===== src/rtl/float_to_fixed_pkg.sv =====
// Shared types for the float-to-fixed converter: IEEE-754 single-precision
// field layout, exponent/mantissa constants and operand classification.
package float_to_fixed_pkg;

  localparam int EXP_BIAS = 127;
  localparam int MAN_BITS = 23;

  typedef struct packed {
    logic                sign;
    logic [7:0]          exp;
    logic [MAN_BITS-1:0] man;
  } ieee_sp_t;

  typedef enum logic [1:0] {ZERO, NORMAL, INF, NAN} fclass_t;

  // Zero exponent covers both zero and denormals; these flush to zero.
  function automatic fclass_t classify(input ieee_sp_t f);
    fclass_t c;
    if (f.exp == 8'd0) begin
      c = ZERO;
    end else if (f.exp == 8'hFF) begin
      c = (f.man == '0) ? INF : NAN;
    end else begin
      c = NORMAL;
    end
    return c;
  endfunction

endpackage


===== src/rtl/float_to_fixed_pipe_shift.sv =====
// f2f_shift: barrel shifter that places the 24-bit mantissa into a W-bit
// magnitude. Positive shift moves left, non-positive moves right. Overflow is
// decided from the shift amount and the bits that would leave the W-bit
// window, so no shifted-out bit can wrap into the result.
module f2f_shift #(
  parameter int unsigned W = 24
) (
  input  logic               [23:0]  mant_i,
  input  logic signed        [9:0]   shift_i,
  output logic               [W-1:0] mag_o,
  output logic                       guard_o,
  output logic                       sticky_o,
  output logic                       ovf_o
);

  logic [63:0] lwide;
  logic [47:0] rwide;
  logic [63:0] rmag;
  int          sh;
  int unsigned ramt;

  // Shift the mantissa and derive guard/sticky (right) or overflow (left).
  always_comb begin
    lwide    = '0;
    rwide    = '0;
    rmag     = '0;
    sh       = int'(shift_i);
    ramt     = 0;
    mag_o    = '0;
    guard_o  = 1'b0;
    sticky_o = 1'b0;
    ovf_o    = 1'b0;
    if (sh >= 0) begin
      if (sh >= int'(W)) begin
        ovf_o = |mant_i;
      end else begin
        lwide = {40'd0, mant_i} << sh[5:0];
        ovf_o = |lwide[63:W];
        mag_o = lwide[W-1:0];
      end
    end else begin
      // Beyond 48 every mantissa bit is already below the guard position.
      ramt     = (sh <= -48) ? 32'd48 : unsigned'(-sh);
      rwide    = {mant_i, 24'd0} >> ramt[5:0];
      rmag     = {40'd0, rwide[47:24]};
      ovf_o    = |rmag[63:W];
      mag_o    = rmag[W-1:0];
      guard_o  = rwide[23];
      sticky_o = (|rwide[22:0]) | ((sh <= -48) & (|mant_i));
    end
  end

endmodule


===== src/rtl/float_to_fixed_pipe.sv =====
// float_to_fixed_pipe: 3-stage IEEE-754 single to signed fixed-point
// converter with valid/ready flow control on both sides.
//   S1 unpack/classify, S2 shift/round, S3 negate/saturate (output register).
// Optional feature macro: FLOAT2FIX_ROUND_EN selects round-to-nearest,
// ties away from zero; otherwise the magnitude is truncated toward zero.
module float_to_fixed_pipe
  import float_to_fixed_pkg::*;
#(
  parameter int unsigned FRACTIONAL_BITS = 22,
  parameter int unsigned INT_BITS        = 1
) (
  input  logic                                  clk,
  input  logic                                  reset,
  input  logic                                  in_valid,
  output logic                                  in_ready,
  input  logic [31:0]                           in_data,
  output logic                                  out_valid,
  input  logic                                  out_ready,
  output logic [INT_BITS+FRACTIONAL_BITS:0]     out_data,
  output logic                                  out_ovf,
  output logic                                  out_nan
);

  localparam int unsigned W = INT_BITS + FRACTIONAL_BITS + 1;

  // Magnitude limits carry one extra bit so a rounding carry is still visible.
  localparam logic [W:0]   POS_LIM = {2'b00, {(W-1){1'b1}}};
  localparam logic [W:0]   NEG_LIM = {2'b01, {(W-1){1'b0}}};
  localparam logic [W-1:0] SAT_POS = {1'b0, {(W-1){1'b1}}};
  localparam logic [W-1:0] SAT_NEG = {1'b1, {(W-1){1'b0}}};

  // Stage 1 registers
  logic                s1_valid_q;
  logic                s1_sign_q,  s1_sign_d;
  fclass_t             s1_cls_q,   s1_cls_d;
  logic [23:0]         s1_mant_q,  s1_mant_d;
  logic signed [9:0]   s1_shift_q, s1_shift_d;

  // Stage 2 registers
  logic                s2_valid_q;
  logic                s2_sign_q;
  fclass_t             s2_cls_q;
  logic [W:0]          s2_mag_q,   s2_mag_d;
  logic                s2_ovf_q;

  // Stage 3 (output) registers
  logic                out_valid_q;
  logic [W-1:0]        out_data_q, out_data_d;
  logic                out_ovf_q,  out_ovf_d;
  logic                out_nan_q,  out_nan_d;

  logic                adv1, adv2, adv3;
  ieee_sp_t            fin;
  logic [W-1:0]        sh_mag;
  logic                sh_guard, sh_sticky, sh_ovf;
  logic                round_inc;
  logic [W:0]          mag_neg;
  logic                unused_bits;

  // Stage k moves when it is empty or the stage after it moves.
  always_comb begin
    adv3 = !out_valid_q || out_ready;
    adv2 = !s2_valid_q || adv3;
    adv1 = !s1_valid_q || adv2;
  end

  assign in_ready  = adv1;
  assign out_valid = out_valid_q;
  assign out_data  = out_data_q;
  assign out_ovf   = out_ovf_q;
  assign out_nan   = out_nan_q;

  // S1: split the IEEE fields, classify and compute the signed shift amount.
  always_comb begin
    fin        = ieee_sp_t'(in_data);
    s1_sign_d  = fin.sign;
    s1_cls_d   = classify(fin);
    s1_mant_d  = {(fin.exp != 8'd0), fin.man};
    s1_shift_d = 10'(int'(fin.exp) - EXP_BIAS + int'(FRACTIONAL_BITS) - MAN_BITS);
  end

  f2f_shift #(
    .W (W)
  ) u_shift (
    .mant_i   (s1_mant_q),
    .shift_i  (s1_shift_q),
    .mag_o    (sh_mag),
    .guard_o  (sh_guard),
    .sticky_o (sh_sticky),
    .ovf_o    (sh_ovf)
  );

  // Ties-away rounding only needs the guard bit; sticky is kept for reuse.
  assign unused_bits = ^{sh_sticky, sh_guard};

`ifdef FLOAT2FIX_ROUND_EN
  assign round_inc = sh_guard;
`else
  assign round_inc = 1'b0;
`endif

  // S2: apply rounding to the magnitude; the extra top bit holds any carry.
  always_comb begin
    s2_mag_d = {1'b0, sh_mag} + {{W{1'b0}}, round_inc};
  end

  // S3: special-case handling, saturation against the signed limits, negate.
  always_comb begin
    out_data_d = '0;
    out_ovf_d  = 1'b0;
    out_nan_d  = 1'b0;
    mag_neg    = -s2_mag_q;
    case (s2_cls_q)
      ZERO: begin
      end
      NAN: begin
        out_nan_d = 1'b1;
      end
      INF: begin
        out_ovf_d  = 1'b1;
        out_data_d = s2_sign_q ? SAT_NEG : SAT_POS;
      end
      default: begin
        if (s2_ovf_q || (s2_mag_q > (s2_sign_q ? NEG_LIM : POS_LIM))) begin
          out_ovf_d  = 1'b1;
          out_data_d = s2_sign_q ? SAT_NEG : SAT_POS;
        end else begin
          out_data_d = s2_sign_q ? mag_neg[W-1:0] : s2_mag_q[W-1:0];
        end
      end
    endcase
  end

  // Pipeline registers; each stage loads only when it advances.
  always_ff @(posedge clk) begin
    if (reset) begin
      s1_valid_q  <= 1'b0;
      s1_sign_q   <= 1'b0;
      s1_cls_q    <= ZERO;
      s1_mant_q   <= '0;
      s1_shift_q  <= '0;
      s2_valid_q  <= 1'b0;
      s2_sign_q   <= 1'b0;
      s2_cls_q    <= ZERO;
      s2_mag_q    <= '0;
      s2_ovf_q    <= 1'b0;
      out_valid_q <= 1'b0;
      out_data_q  <= '0;
      out_ovf_q   <= 1'b0;
      out_nan_q   <= 1'b0;
    end else begin
      if (adv1) begin
        s1_valid_q <= in_valid;
        s1_sign_q  <= s1_sign_d;
        s1_cls_q   <= s1_cls_d;
        s1_mant_q  <= s1_mant_d;
        s1_shift_q <= s1_shift_d;
      end
      if (adv2) begin
        s2_valid_q <= s1_valid_q;
        s2_sign_q  <= s1_sign_q;
        s2_cls_q   <= s1_cls_q;
        s2_mag_q   <= s2_mag_d;
        s2_ovf_q   <= sh_ovf;
      end
      if (adv3) begin
        out_valid_q <= s2_valid_q;
        if (s2_valid_q) begin
          out_data_q <= out_data_d;
          out_ovf_q  <= out_ovf_d;
          out_nan_q  <= out_nan_d;
        end
      end
    end
  end

endmodule


===== config.mk =====
export PLATFORM = asap7
export DESIGN_NAME = float_to_fixed_pipe
export DESIGN_NICKNAME = d
export VERILOG_FILES = /design/src/rtl/float_to_fixed_pkg.sv /design/src/rtl/float_to_fixed_pipe_shift.sv /design/src/rtl/float_to_fixed_pipe.sv
export SDC_FILE = /design/constraint.sdc
export NUM_CORES = 1
export LEC_CHECK = 0
export ABC_AREA = 1
export BUFFER_PORTS_ARGS = -buffer_cell BUFx2_ASAP7_75t_R
export CELL_PAD_IN_SITES_DETAIL_PLACEMENT = 0
export CELL_PAD_IN_SITES_GLOBAL_PLACEMENT = 1
export CORE_MARGIN = 1
export CORE_UTILIZATION = 35
export CORNER = TC
export CTS_CLUSTER_DIAMETER = 10
export DETAILED_ROUTE_END_ITERATION = 6
export PLACE_DENSITY_LB_ADDON = 0.05
export REMOVE_ABC_BUFFERS = 1
export SYNTH_ARGS = -nofsm -noshare
export SYNTH_HDL_FRONTEND = slang
export SYNTH_SLANG_ARGS = --single-unit
export TNS_END_PERCENT = 5

===== constraint.sdc =====
# times in ps, capacitances in fF
create_clock -name clk -period 520 [get_ports clk]
set_input_delay 104 -clock clk [delete_from_list [all_inputs] [get_ports clk]]
set_output_delay 104 -clock clk [all_outputs]
set_load 1 [all_outputs]

### Word level (Yosys, flattened, before mapping)

Cells that the tools add are included.
W data, S select, Z words.

| storage, ports and cells | value |
|---|---|
| bits in registers | 94 |
| logic and storage cells | 59 |
| input port bits | 36 |

| operators by class | value |
|---|---|
| reduce and logical (&&, ||, !) cells | 15 |
| magnitude comparators | 4 |
| mux-type cells | 16 |
| shift operators | 2 |
| equality and inequality tests | 3 |
| add/sub/neg operators | 5 |

Operators by type and width:

| kind | number |
|---|---|
| $mux W24 | 6 |
| $shl A24 B6 Y64 | 1 |
| $pmux W24 S2 | 1 |
| $shr A48 B6 Y48 | 1 |
| $reduce_or A40 Y1 | 1 |
| $gt A24 B24 Y1 | 1 |
| $neg A24 Y24 | 1 |
| $reduce_or A24 Y1 | 1 |
| $logic_not A23 Y1 | 1 |
| $add A9 B6 Y10 const B | 1 |
| $ge A10 B1 Y1 const B | 1 |
| $ge A10 B6 Y1 const B | 1 |
| $le A10 B7 Y1 const B | 1 |
| $sub A10 B6 Y10 const B | 1 |
| $sub A8 B7 Y9 const B | 1 |
| $eq A8 B8 Y1 const B | 1 |
| $logic_not A8 Y1 | 1 |
| $reduce_bool A8 Y1 | 1 |
| $mux W6 | 1 |
| $neg A6 Y6 | 1 |
| $mux W1 | 5 |
| $eq A2 B2 Y1 const B | 2 |
| $logic_or A1 B1 Y1 | 4 |
| $mux W2 | 2 |
| 5 further kinds | 7 |

### Logic depth before layout (Yosys ltp)

Gate-level depths: netlist of the first run.

| logic depth | value |
|---|---|
| depth in word-level cells | 5 |
| mapped depth | 16 |
| mapped depth without buffers | 14 |

### By module

A second synthesis of the first run with hierarchy kept.

| unflattened totals | value |
|---|---|
| cell total of the unflattened synthesis | 1329 |
| area, all modules | 144.357 µm² |

By module, submodules not included:

| module | area an instance (µm²) | cells each | times used |
|---|---|---|---|
| float_to_fixed_pipe | 72.273 | 583 | 1 |
| f2f_shift | 72.084 | 746 | 1 |

### Worst setup path before layout of the first run

No wires, ideal clock.

| timing | value |
|---|---|
| kind | reg-to-reg |
| from | register s1_shift_q[0] |
| to | register s2_mag_q[10] |
| stages on the path, launching flop included | 16 |
| arrival | 360.3 ps |
| path slack | 139.1 ps |
| library setup time | 20.6 ps |
| path buffers | 3 |
| period minus slack after synthesis | 380.9 ps |
| required time | 499.4 ps |
| cell sequence | DFFHQNx1 > BUFx3 > NAND2x2 > NOR2x2 > AND2x4 > AOI21x1 > NAND2x1 > BUFx6f > BUFx4f > OAI21x1 > NAND2x1 > NOR2x1 > NOR2x1 > AOI21x1 > OAI21x1 > AOI21x1 |

| between the ends | value |
|---|---|
| word-level cells in the longest chain between the ends | 4 |
| elaborated cells between the ends (all ways) | 9 |
| those cells by class | add/sub: 1; order compare: 3; shift: 2; mux: 3 |

RTL lines:

| element | RTL line | text |
|---|---|---|
| start: declaration | float_to_fixed_pipe.sv:37 | `logic signed [9:0] s1_shift_q, s1_shift_d;` |
| start signal: assignment | float_to_fixed_pipe.sv:157 | `s1_shift_q <= s1_shift_d;` |
| $le A10 B7 Y1 or $neg A6 Y6 (tied branches) | float_to_fixed_pipe_shift.sv:43 | `ramt = (sh <= -48) ? 32'd48 : unsigned'(-sh);` |
| $mux W6 | float_to_fixed_pipe_shift.sv:43 |  |
| $shr A48 B6 Y48 | float_to_fixed_pipe_shift.sv:44 | `rwide = {mant_i, 24'd0} >> ramt[5:0];` |
| $mux W24 * | float_to_fixed_pipe_shift.sv:33 | `if (sh >= 0) begin` |
| end signal: assignment | float_to_fixed_pipe.sv:163 | `s2_mag_q <= s2_mag_d;` |
| end: declaration | float_to_fixed_pipe.sv:43 | `logic [W:0] s2_mag_q, s2_mag_d;` |

Every way passes the cells marked *; elsewhere a longest branch is shown, timed or not.
A chain may end at the register's enable or synchronous reset.

### Final worst setup path of the first run

| timing | value |
|---|---|
| from | register s1_shift_q[0] |
| to | register s2_ovf_q |

| between the ends | value |
|---|---|
| word-level cells in the longest chain between the ends | 4 |
| elaborated cells between the ends (all ways) | 6 |
| those cells by class | order compare: 2; shift: 1; mux: 2; reduce/logical: 1 |

RTL lines:

| element | RTL line | text |
|---|---|---|
| $shl A24 B6 Y64 | float_to_fixed_pipe_shift.sv:37 | `lwide = {40'd0, mant_i} << sh[5:0];` |
| $reduce_or A40 Y1 | float_to_fixed_pipe_shift.sv:38 | `ovf_o = \|lwide[63:W];` |
| $mux W1 | float_to_fixed_pipe_shift.sv:34 | `if (sh >= int'(W)) begin` |
| $mux W1 * | float_to_fixed_pipe_shift.sv:33 |  |
| end signal: assignment | float_to_fixed_pipe.sv:164 | `s2_ovf_q <= sh_ovf;` |
| end: declaration | float_to_fixed_pipe.sv:44 | `logic s2_ovf_q;` |

Marks and branches as above.

==> results of run 1 <==
worst register-to-register path, delay by kind of cell (launching register included):
family	cells	stage delay (ps)
AO/OA/AOI/OAI	6	118
buffers and inverters	1	70
flip-flops	1	69
AND/OR/NAND/NOR	6	200
final cells by class:
cell class              count  area, µm²  area share, %
clock buffers              10       1.12          0.785
well taps                 144       4.20           2.94
repair buffers             88       6.90           4.82
clock inverters             6       1.09          0.764
flip-flops and latches     92       26.9           18.8
inverters                 127       5.66           3.95
multi-input cells         944       97.2           67.9
cell usage in the layout, fill, tap and decap left out, types with 10 or more instances in the layout:
master / netlist / final
AND2x2: 53 / 53
AND3x1: 26 / 26
AND4x1: 10 / 10
AO21x1: 87 / 87
AOI21x1: 153 / 153
BUFx2: 75 / 63
BUFx3: 8 / 23
DFFHQNx1: 92 / 88
INVx1: 121 / 120
NAND2x1: 177 / 177
NAND3x1: 16 / 16
NOR2x1: 100 / 100
NOR3x1: 11 / 11
OA21x2: 95 / 95
OAI21x1: 140 / 140
OR3x1: 23 / 23
OR4x1: 10 / 10
XOR2x2: 16 / 16
how the worst max path moves through the flow:
stage	endpoint	slack, ps	cells after the start
floorplan	s2_mag_q[1]$_SDFFE_PP0P_	-354	11
global placement	out_data[0]$_SDFFE_PP0P_	65	9
detailed placement	out_data[4]$_SDFFE_PP0P_	65	9
CTS	s2_mag_q[1]$_SDFFE_PP0P_	58	13
global route	s2_mag_q[1]$_SDFFE_PP0P_	27	13
finish	s2_ovf_q$_SDFFE_PP0P_	49	13
report_power, final:
part	switching, mW	total [mW]	internal (mW)	leakage, nW
Combinational	0.165	0.263	0.0979	94.4
Clock	0.0884	0.136	0.0477	2.22
Sequential	0.0114	0.231	0.219	20.9
Total	0.265	0.630	0.365	117
metal layers:
metal	track usage [%]	wire length (µm)
M7	0	0
M6	0	0
M4	1.66	113
M3	21.1	2000
M2	21.5	1590
M5	1.80	51
kinds of logic (layout without fill, tap and decap cells):
logic type      Yosys count  after routing  synth area share [%]
xor+xnor                 16             16                  1.88
buf+inv                 213            231                  8.94
simple gates            439            439                  30.2
flops                    92             92                  19.7
compound gates          489            489                  39.3
sequential cells by signal (all words and copies together), names as in the netlist:
| register | flops |
|---|---|
| out_data | 24 |
| out_nan | 1 |
| out_ovf | 1 |
| out_valid | 1 |
| s1_cls_q | 2 |
| s1_mant_q | 24 |
| s1_shift_q | 8 |
| s1_sign_q | 1 |
| s1_valid_q | 1 |
| s2_cls_q | 2 |
| s2_mag_q | 24 |
| s2_ovf_q | 1 |
| s2_sign_q | 1 |
| s2_valid_q | 1 |
per-stage QoR:
step                cells  utilization [%]  setup TNS (ps)  cell area, µm²
finish               1411             37.4               0             143
global route         1411             37.4               0             143
CTS                  1411             37.4               0             143
detailed placement   1395             36.9               0             141
global placement     1395             36.9               0             141
floorplan            1163                -           -8139             130
==> flow_summary.yaml, run 1 <==
clocking:
  clk_pin_slew_ps: 32
  htreeDepth: 3
  cts.sinks: 92
  ctsResizeCount: 0
  cts_tree: "done"
  clock-root-buffer: "BUFx4"
  cts_setup_buffers: 0
  insertion_delay_ps: 73
  cts_buffer_depth: 2
  cts-buffers-inserted: 9
  hold_buffers: 0
synthesis:
  synth_common_cells: "NAND2x1, AOI21x1, OAI21x1"
  synth_most_common_cell: "NAND2x1"
  async_flop_share_pct: 0
  syn_area_per_cell_um2: 0.109
  ys_seq_area_share_pct: 19.7
  synth_ff_type: "DFFHQNx1"
  synthCells: 1249
  synth-seq-cells: 92
  yosysTopAreaCell: "DFFHQNx1"
  ys_warn_count: 1
  ys_types: 33
  yosys-top-cells-area: "DFFHQNx1, AOI21x1, OAI21x1, NAND2x1, OA21x2"
  synth_top_area_share_pct: 19.7
  synthesis.area_um2: 136
critical_path:
  crit_slowest_cell: "BUFx3"
  end_kind: "flip-flop"
  rr_startpoint: "s1_shift_q[0]$_SDFFE_PP0P_"
  crit_buf_inv: 1
  start_kind: "flip-flop"
  arrival_ps: 528
  timing_worst_setup_path_type: "reg2reg"
  reg2reg_setup_slack_ps: 49
  r2r.worst_path.cells: 13
  cpPeakStageDelay_ps: 70
  path_cells: "BUFx3, NOR2x1, OAI21x1, AOI21x1, OAI21x1, NAND2x1, NAND2x1, NOR2x1, AOI21x1, NOR2x1, NAND3x1, OAI21x1, AOI21x1"
  path_max_fanout: 60
  cp_data_required_time_ps: 576
  startpoint: "s1_shift_q[0]$_SDFFE_PP0P_"
  r2r_end: "s2_ovf_q$_SDFFE_PP0P_"
  crit_family: "simple AND/OR/NAND/NOR gates"
detailed_routing:
  wl_um: 3750
  drtIter0Drc: 124
  ant_nets: 0
  drtPass1Iterations: 3
  drc: 0
  vias: 10400
  via_per_inst: 7.36
  avgRoutedWirePerCell_um: 2.65
worst_hold_path:
  holdCritPathClass: "in2reg"
  hold-path-cell-count: 2
  min_to: "s1_shift_q[8]$_SDFFE_PP0P_"
  hp-start: "in_data[30]"
finish:
  drive_gt1_share_pct: 22.7
  diodes: 0
  fillers: 2105
  final_nets: 1298
  area_growth_syn_to_layout_pct: 5.03
place:
  port_buffers: 63
  place_hpwl_um: 3060
  dp_slack_ps: 64.9
  gp_congestion: 0.598
die:
  num_rows: 72
  die_w_um: 21.7
  core_um2: 382
  die-area_um2: 472
  start_util_pct: 35.6
  io_pins: 64
  die_y_um: 21.7
power_and_ir_drop:
  vdd_drop_max_uv: 1380
  totalPowerFinal_mw: 0.630
  powerDensity_nw_per_um2: 4400
  p_leak_nw: 117
sta:
  drv_slew: 0
  setup_violations: 0
  fin_skew_ps: 5.02
  tightest_slew_ps: 246
  timing.fmax_mhz: 2120
  slew_headroom_pct: 23.1
  fin_crit_sh_pct: 90.6
  hold_viol: 0
  hold_ws_ps: 39.9
  fin_crit_ps: 471
  worst_slack_ps: 48.7
  rsz0062_at_grt: "no"
job:
  max_cap_violations: 0
global_routing:
  gr-total-overflow: 0
  grt_max_degree: 61
  grt_pass1_wl_um: 5590
  grt_pass1_vias: 9442
  grt_use_total_pct: 9.61
run_status:
  status: "finished clean"
(Power assumes the default switching activity.)
==> run 2: changes to the inputs <==
- MAX_ROUTING_LAYER: default -> M5
==> run 2 against run 1 <==
Non-clock buffer count unchanged. Combinational power about the same. Routed wire length decreased by 1.3%. Clock power about the same. Clock skew increased by 0.71 ps. Worst setup slack improved by 2.9 ps. Power decreased by 0.22%. Cell count unchanged. Utilization unchanged. Via count about the same. Die area unchanged. Global-route usage increased by 2.8 points. Critical path type unchanged.
==> flow_summary.yaml, run 2 (synthesis results as in run 1) <==
run_status:
  status: "finished clean"
critical_path:
  path_cells: "BUFx3, NAND2x1, AO21x1, NOR2x1, AND2x2, AOI21x1, NAND2x1, NOR2x1, AOI21x1, NOR2x1, NAND3x1, OAI21x1, AOI21x1"
  cp_data_required_time_ps: 585
  end_kind: "flip-flop"
  arrival_ps: 533
  cpPeakStageDelay_ps: 73
  timing_worst_setup_path_type: "reg2reg"
  path_max_fanout: 60
  start_kind: "flip-flop"
  reg2reg_setup_slack_ps: 52
  crit_slowest_cell: "DFFHQNx2"
finish:
  final_nets: 1298
  drive_gt1_share_pct: 22.7
  layout_commonest_cell: "NAND2x1"
  area_growth_syn_to_layout_pct: 5.03
  most-common-layout-cells: "NAND2x1, AOI21x1, OAI21x1, INVx1, NOR2x1"
  diodes: 0
  postLayoutCellArea_um2: 143
worst_hold_path:
  holdCritPathClass: "in2reg"
detailed_routing:
  drc: 0
  wl_um: 3700
  ant_nets: 0
  vias: 10400
  drtIter0Drc: 174
  drtPass1Iterations: 3
  avgRoutedWirePerCell_um: 2.62
  via_per_inst: 7.37
place:
  gp_congestion: 0.658
  port_buffers: 63
  place_hpwl_um: 3020
  postPlaceCellArea_um2: 141
sta:
  hold_ws_ps: 41.5
  hold_viol: 0
  fin_crit_ps: 468
  rsz0062_at_grt: "no"
  fin_crit_sh_pct: 90.1
  fin_skew_ps: 5.74
  drv_slew: 0
  timing.fmax_mhz: 2130
  tightest_slew_ps: 238
  setup_violations: 0
  slew_headroom_pct: 25.5
die:
  num_rows: 72
  core_um2: 382
  die_w_um: 21.7
  die-area_um2: 472
  io_pins: 64
  die_y_um: 21.7
  start_util_pct: 35.6
clocking:
  hold_buffers: 0
  clock-root-buffer: "BUFx4"
  cts.sinks: 92
  insertion_delay_ps: 72
  cts_buffer_depth: 2
  cts-buffers-inserted: 9
  ctsResizeCount: 0
  clk_pin_slew_ps: 32
  cts_tree: "done"
  cts_setup_buffers: 0
  htreeDepth: 3
power_and_ir_drop:
  powerDensity_nw_per_um2: 4390
  p_leak_nw: 117
  vdd_drop_max_uv: 1230
  totalPowerFinal_mw: 0.629
global_routing:
  grt_pass1_wl_um: 5570
  grt_pass1_vias: 9363
  grt_use_total_pct: 12.4
  gr-total-overflow: 0
  grt_max_degree: 61
job:
  max_cap_violations: 0
==> run 2: through the flow <==
step                      TNS, ps  util, %  worst slack (ps)  cells
final                           0     37.4              51.6   1411
after global routing            0     37.4              32.0   1411
after CTS                       0     37.4              58.9   1411
after detailed placement        0     36.9              64.6   1395
after global placement          0     36.9              65.3   1395
after floorplan             -8139        -              -354   1163
==> run 2: cell type report <==
type	count	area, µm²
clock buffers	10	1.12
clock inverters	6	1.09
fillers	2113	239
inverters	127	5.66
multi-input cells	944	97.2
flip-flops and latches	92	26.9
well taps	144	4.20
repair buffers	88	6.90
==> run 2: power breakdown <==
part	switching (mW)	internal, mW	leakage (nW)	total [mW]
clock	0.0874	0.0477	2.22	0.135
sequential	0.0113	0.219	20.9	0.231
combinational	0.165	0.0979	94.4	0.263
==> run 2: final timing paths <==
kind,cells after the start,startpoint,to
min,2,in_data[30],s1_shift_q[8]$_SDFFE_PP0P_
min reg2reg,1,s1_cls_q[0]$_SDFFE_PP0P_,s2_cls_q[0]$_SDFFE_PP0P_
max reg2reg,13,s1_shift_q[0]$_SDFFE_PP0P_,s2_ovf_q$_SDFFE_PP0P_
max,13,s1_shift_q[0]$_SDFFE_PP0P_,s2_ovf_q$_SDFFE_PP0P_
==> run 2: routing by layer <==
layer	up-vias	global-route usage (%)	wire, µm
M4	31	1.17	105
M2	5885	21.9	1580
M3	268	20.9	1970
M7	-	-	0
M5	0	1.63	43
M6	0	-	0
M1	4213	-	-
==> run 2: critical path: cells and delay by family, from the launching register on <==
family                 cells  cell delay [ps]
AO/OA/AOI/OAI              5               98
flip-flops                 1               73
AND/OR/NAND/NOR            7              182
buffers and inverters      1               59
==> run 3: changes to the inputs <==
- ABC_AREA: 1 -> default
==> run 3 against run 2 <==
Die area fell by 10%. Worst setup slack improved by 30 ps. Power fell by 3.7%. Non-clock buffer count fell by 3. Count of clock-buffer cells in the layout rose by 1. Cell area fell by 12%. Synthesized area fell by 11%.
==> flow_summary.yaml, run 3 <==
job:
  max_cap_violations: 0
place:
  port_buffers: 63
  gp_congestion: 0.679
  dp_slack_ps: 96.0
  place_hpwl_um: 2650
sta:
  hold_ws_ps: 53.4
  fin_skew_ps: 5.17
  fin_crit_ps: 439
  worst_slack_ps: 81.2
  setup_violations: 0
  tightest_slew_ps: 157
  fin_tns_setup_ps: 0
  slew_headroom_pct: 50.8
  fin_crit_sh_pct: 84.4
  drv_slew: 0
  rsz0062_at_grt: "no"
  timing.fmax_mhz: 2280
  hold_viol: 0
clocking:
  cts-buffers-inserted: 9
  cts_buffer_depth: 2
  clock-root-buffer: "BUFx4"
  ctsResizeCount: 0
  cts.sinks: 92
  insertion_delay_ps: 71
  clk_pin_slew_ps: 31
  cts_tree: "done"
  hold_buffers: 0
  htreeDepth: 3
  cts_setup_buffers: 0
critical_path:
  rr_startpoint: "s1_shift_q[1]$_SDFFE_PP0P_"
  r2r_end: "s2_ovf_q$_SDFFE_PP0P_"
  reg2reg_setup_slack_ps: 81
  start_kind: "flip-flop"
  r2r.worst_path.cells: 8
  end_kind: "flip-flop"
  cp_data_required_time_ps: 587
  path_max_fanout: 21
  timing_worst_setup_path_type: "reg2reg"
  arrival_ps: 506
synthesis:
  synth-seq-cells: 92
  async_flop_share_pct: 0
  ys_types: 41
  synth_common_cells: "OA211x2, DFFHQNx1, INVx1"
  ys_seq_area_share_pct: 22.2
  synthesis.area_um2: 121
  synth_top_area_share_pct: 22.2
  ys_warn_count: 1
  synth_ff_type: "DFFHQNx1"
  synthCells: 1009
  yosysTopAreaCell: "DFFHQNx1"
  synth_most_common_cell: "OA211x2"
  yosys-top-cells-area: "DFFHQNx1, OA211x2, AO21x1, AO221x1, BUFx2"
  syn_area_per_cell_um2: 0.120
power_and_ir_drop:
  p_leak_nw: 105
  powerDensity_nw_per_um2: 4830
  vdd_drop_max_uv: 1620
detailed_routing:
  drtPass1Iterations: 4
  wl_um: 3430
  via_per_inst: 8.27
  avgRoutedWirePerCell_um: 2.99
  drc: 0
  drtIter0Drc: 359
  ant_nets: 0
  vias: 9501
global_routing:
  grt_max_degree: 52
  grt_pass1_vias: 8537
  gr-total-overflow: 0
  grt_pass1_wl_um: 5120
  grt_use_total_pct: 12.6
worst_hold_path:
  min_to: "s1_valid_q$_SDFFE_PP0P_"
  holdCritPathClass: "in2reg"
  hold-path-cell-count: 2
  hp-start: "in_valid"
die:
  die-area_um2: 423
  die_w_um: 20.6
  core_um2: 340
  num_rows: 68
  io_pins: 64
  die_y_um: 20.6
  start_util_pct: 35.5
finish:
  final_nets: 1045
  area_growth_syn_to_layout_pct: 3.90
  drive_gt1_share_pct: 40.4
  diodes: 0
  fillers: 1765
  post-route-util_pct: 36.9
  most-common-layout-cells: "OA211x2, INVx1, DFFHQNx1, AO21x1, BUFx2"
  layout_commonest_cell: "OA211x2"
run_status:
  status: "finished clean"
## run 3: cell count changes after synthesis, moves of 47 or more
cell     delta
NOR2x1     -71
OAI21x1   -121
OA211x2   +111
NAND2x1   -126
AO221x1    +47
AOI21x1   -139
## run 3: cells by family (layout without fill, tap and decap cells)
logic type | count (synthesis) | in the layout | synth area share [%]
buf+inv | 189 | 193 | 9.83
flops | 92 | 92 | 22.2
xor+xnor | 27 | 27 | 3.59
compound gates | 405 | 405 | 41.5
simple gates | 296 | 296 | 22.8
## run 3: how the worst max path moves through the flow
stage | slack, ps | depth (start not counted) | to | from
final | 81 | 8 | s2_ovf_q$_SDFFE_PP0P_ | s1_shift_q[1]$_SDFFE_PP0P_
after global routing | 72 | 8 | s2_ovf_q$_SDFFE_PP0P_ | s1_shift_q[1]$_SDFFE_PP0P_
after CTS | 90 | 8 | s2_ovf_q$_SDFFE_PP0P_ | s1_shift_q[1]$_SDFFE_PP0P_
after detailed placement | 96 | 8 | s2_ovf_q$_SDFFE_PP0P_ | s1_shift_q[1]$_SDFFE_PP0P_
after global placement | 97 | 8 | s2_ovf_q$_SDFFE_PP0P_ | s1_shift_q[1]$_SDFFE_PP0P_
after floorplan | -115 | 3 | in_ready | out_ready
## run 3: metrics by stage
step / std cells / instance area (µm²) / power [mW]
finish: 1149 / 125 / 0.605
global route: 1149 / 125 / 0.627
CTS: 1149 / 125 / 0.609
detailed placement: 1134 / 123 / 0.476
global placement: 1134 / 123 / 0.477
floorplan: 913 / 113 / 0.428
## run 3: final cells by class
type	instances	area, µm²	share of cell area (%)
Multi-Input combinational cell	728	81.9	65.4
Clock inverter	4	0.365	0.291
Clock buffer	11	1.47	1.18
Inverter	93	4.11	3.28
Sequential cell	92	26.8	21.4
Timing Repair Buffer	85	6.63	5.29
Tap cell	136	3.97	3.16
## run 3: power by group
group	switching, mW	internal, mW
Clock	0.0804	0.0581
Combinational	0.118	0.113
Sequential	0.0168	0.219
Total	0.215	0.390
## run 3: critical path, cell delays in order, from the launching register on
cell	delay (ps)
DFFHQNx2	99
INVx2	66
AOI211x1	59
OA33x2	57
NAND3x1	23
AND4x1	34
AND5x1	44
OAI21x1	11
AO221x1	29
## run 3: routing by layer
layer | wire length [µm] | track usage [%] | up-vias
M6 | 0 | - | 0
M3 | 1770 | 20.4 | 313
M1 | - | - | 3757
M4 | 137 | 1.83 | 68
M5 | 90 | 2.43 | 0
M7 | 0 | - | -
M2 | 1440 | 21.9 | 5363
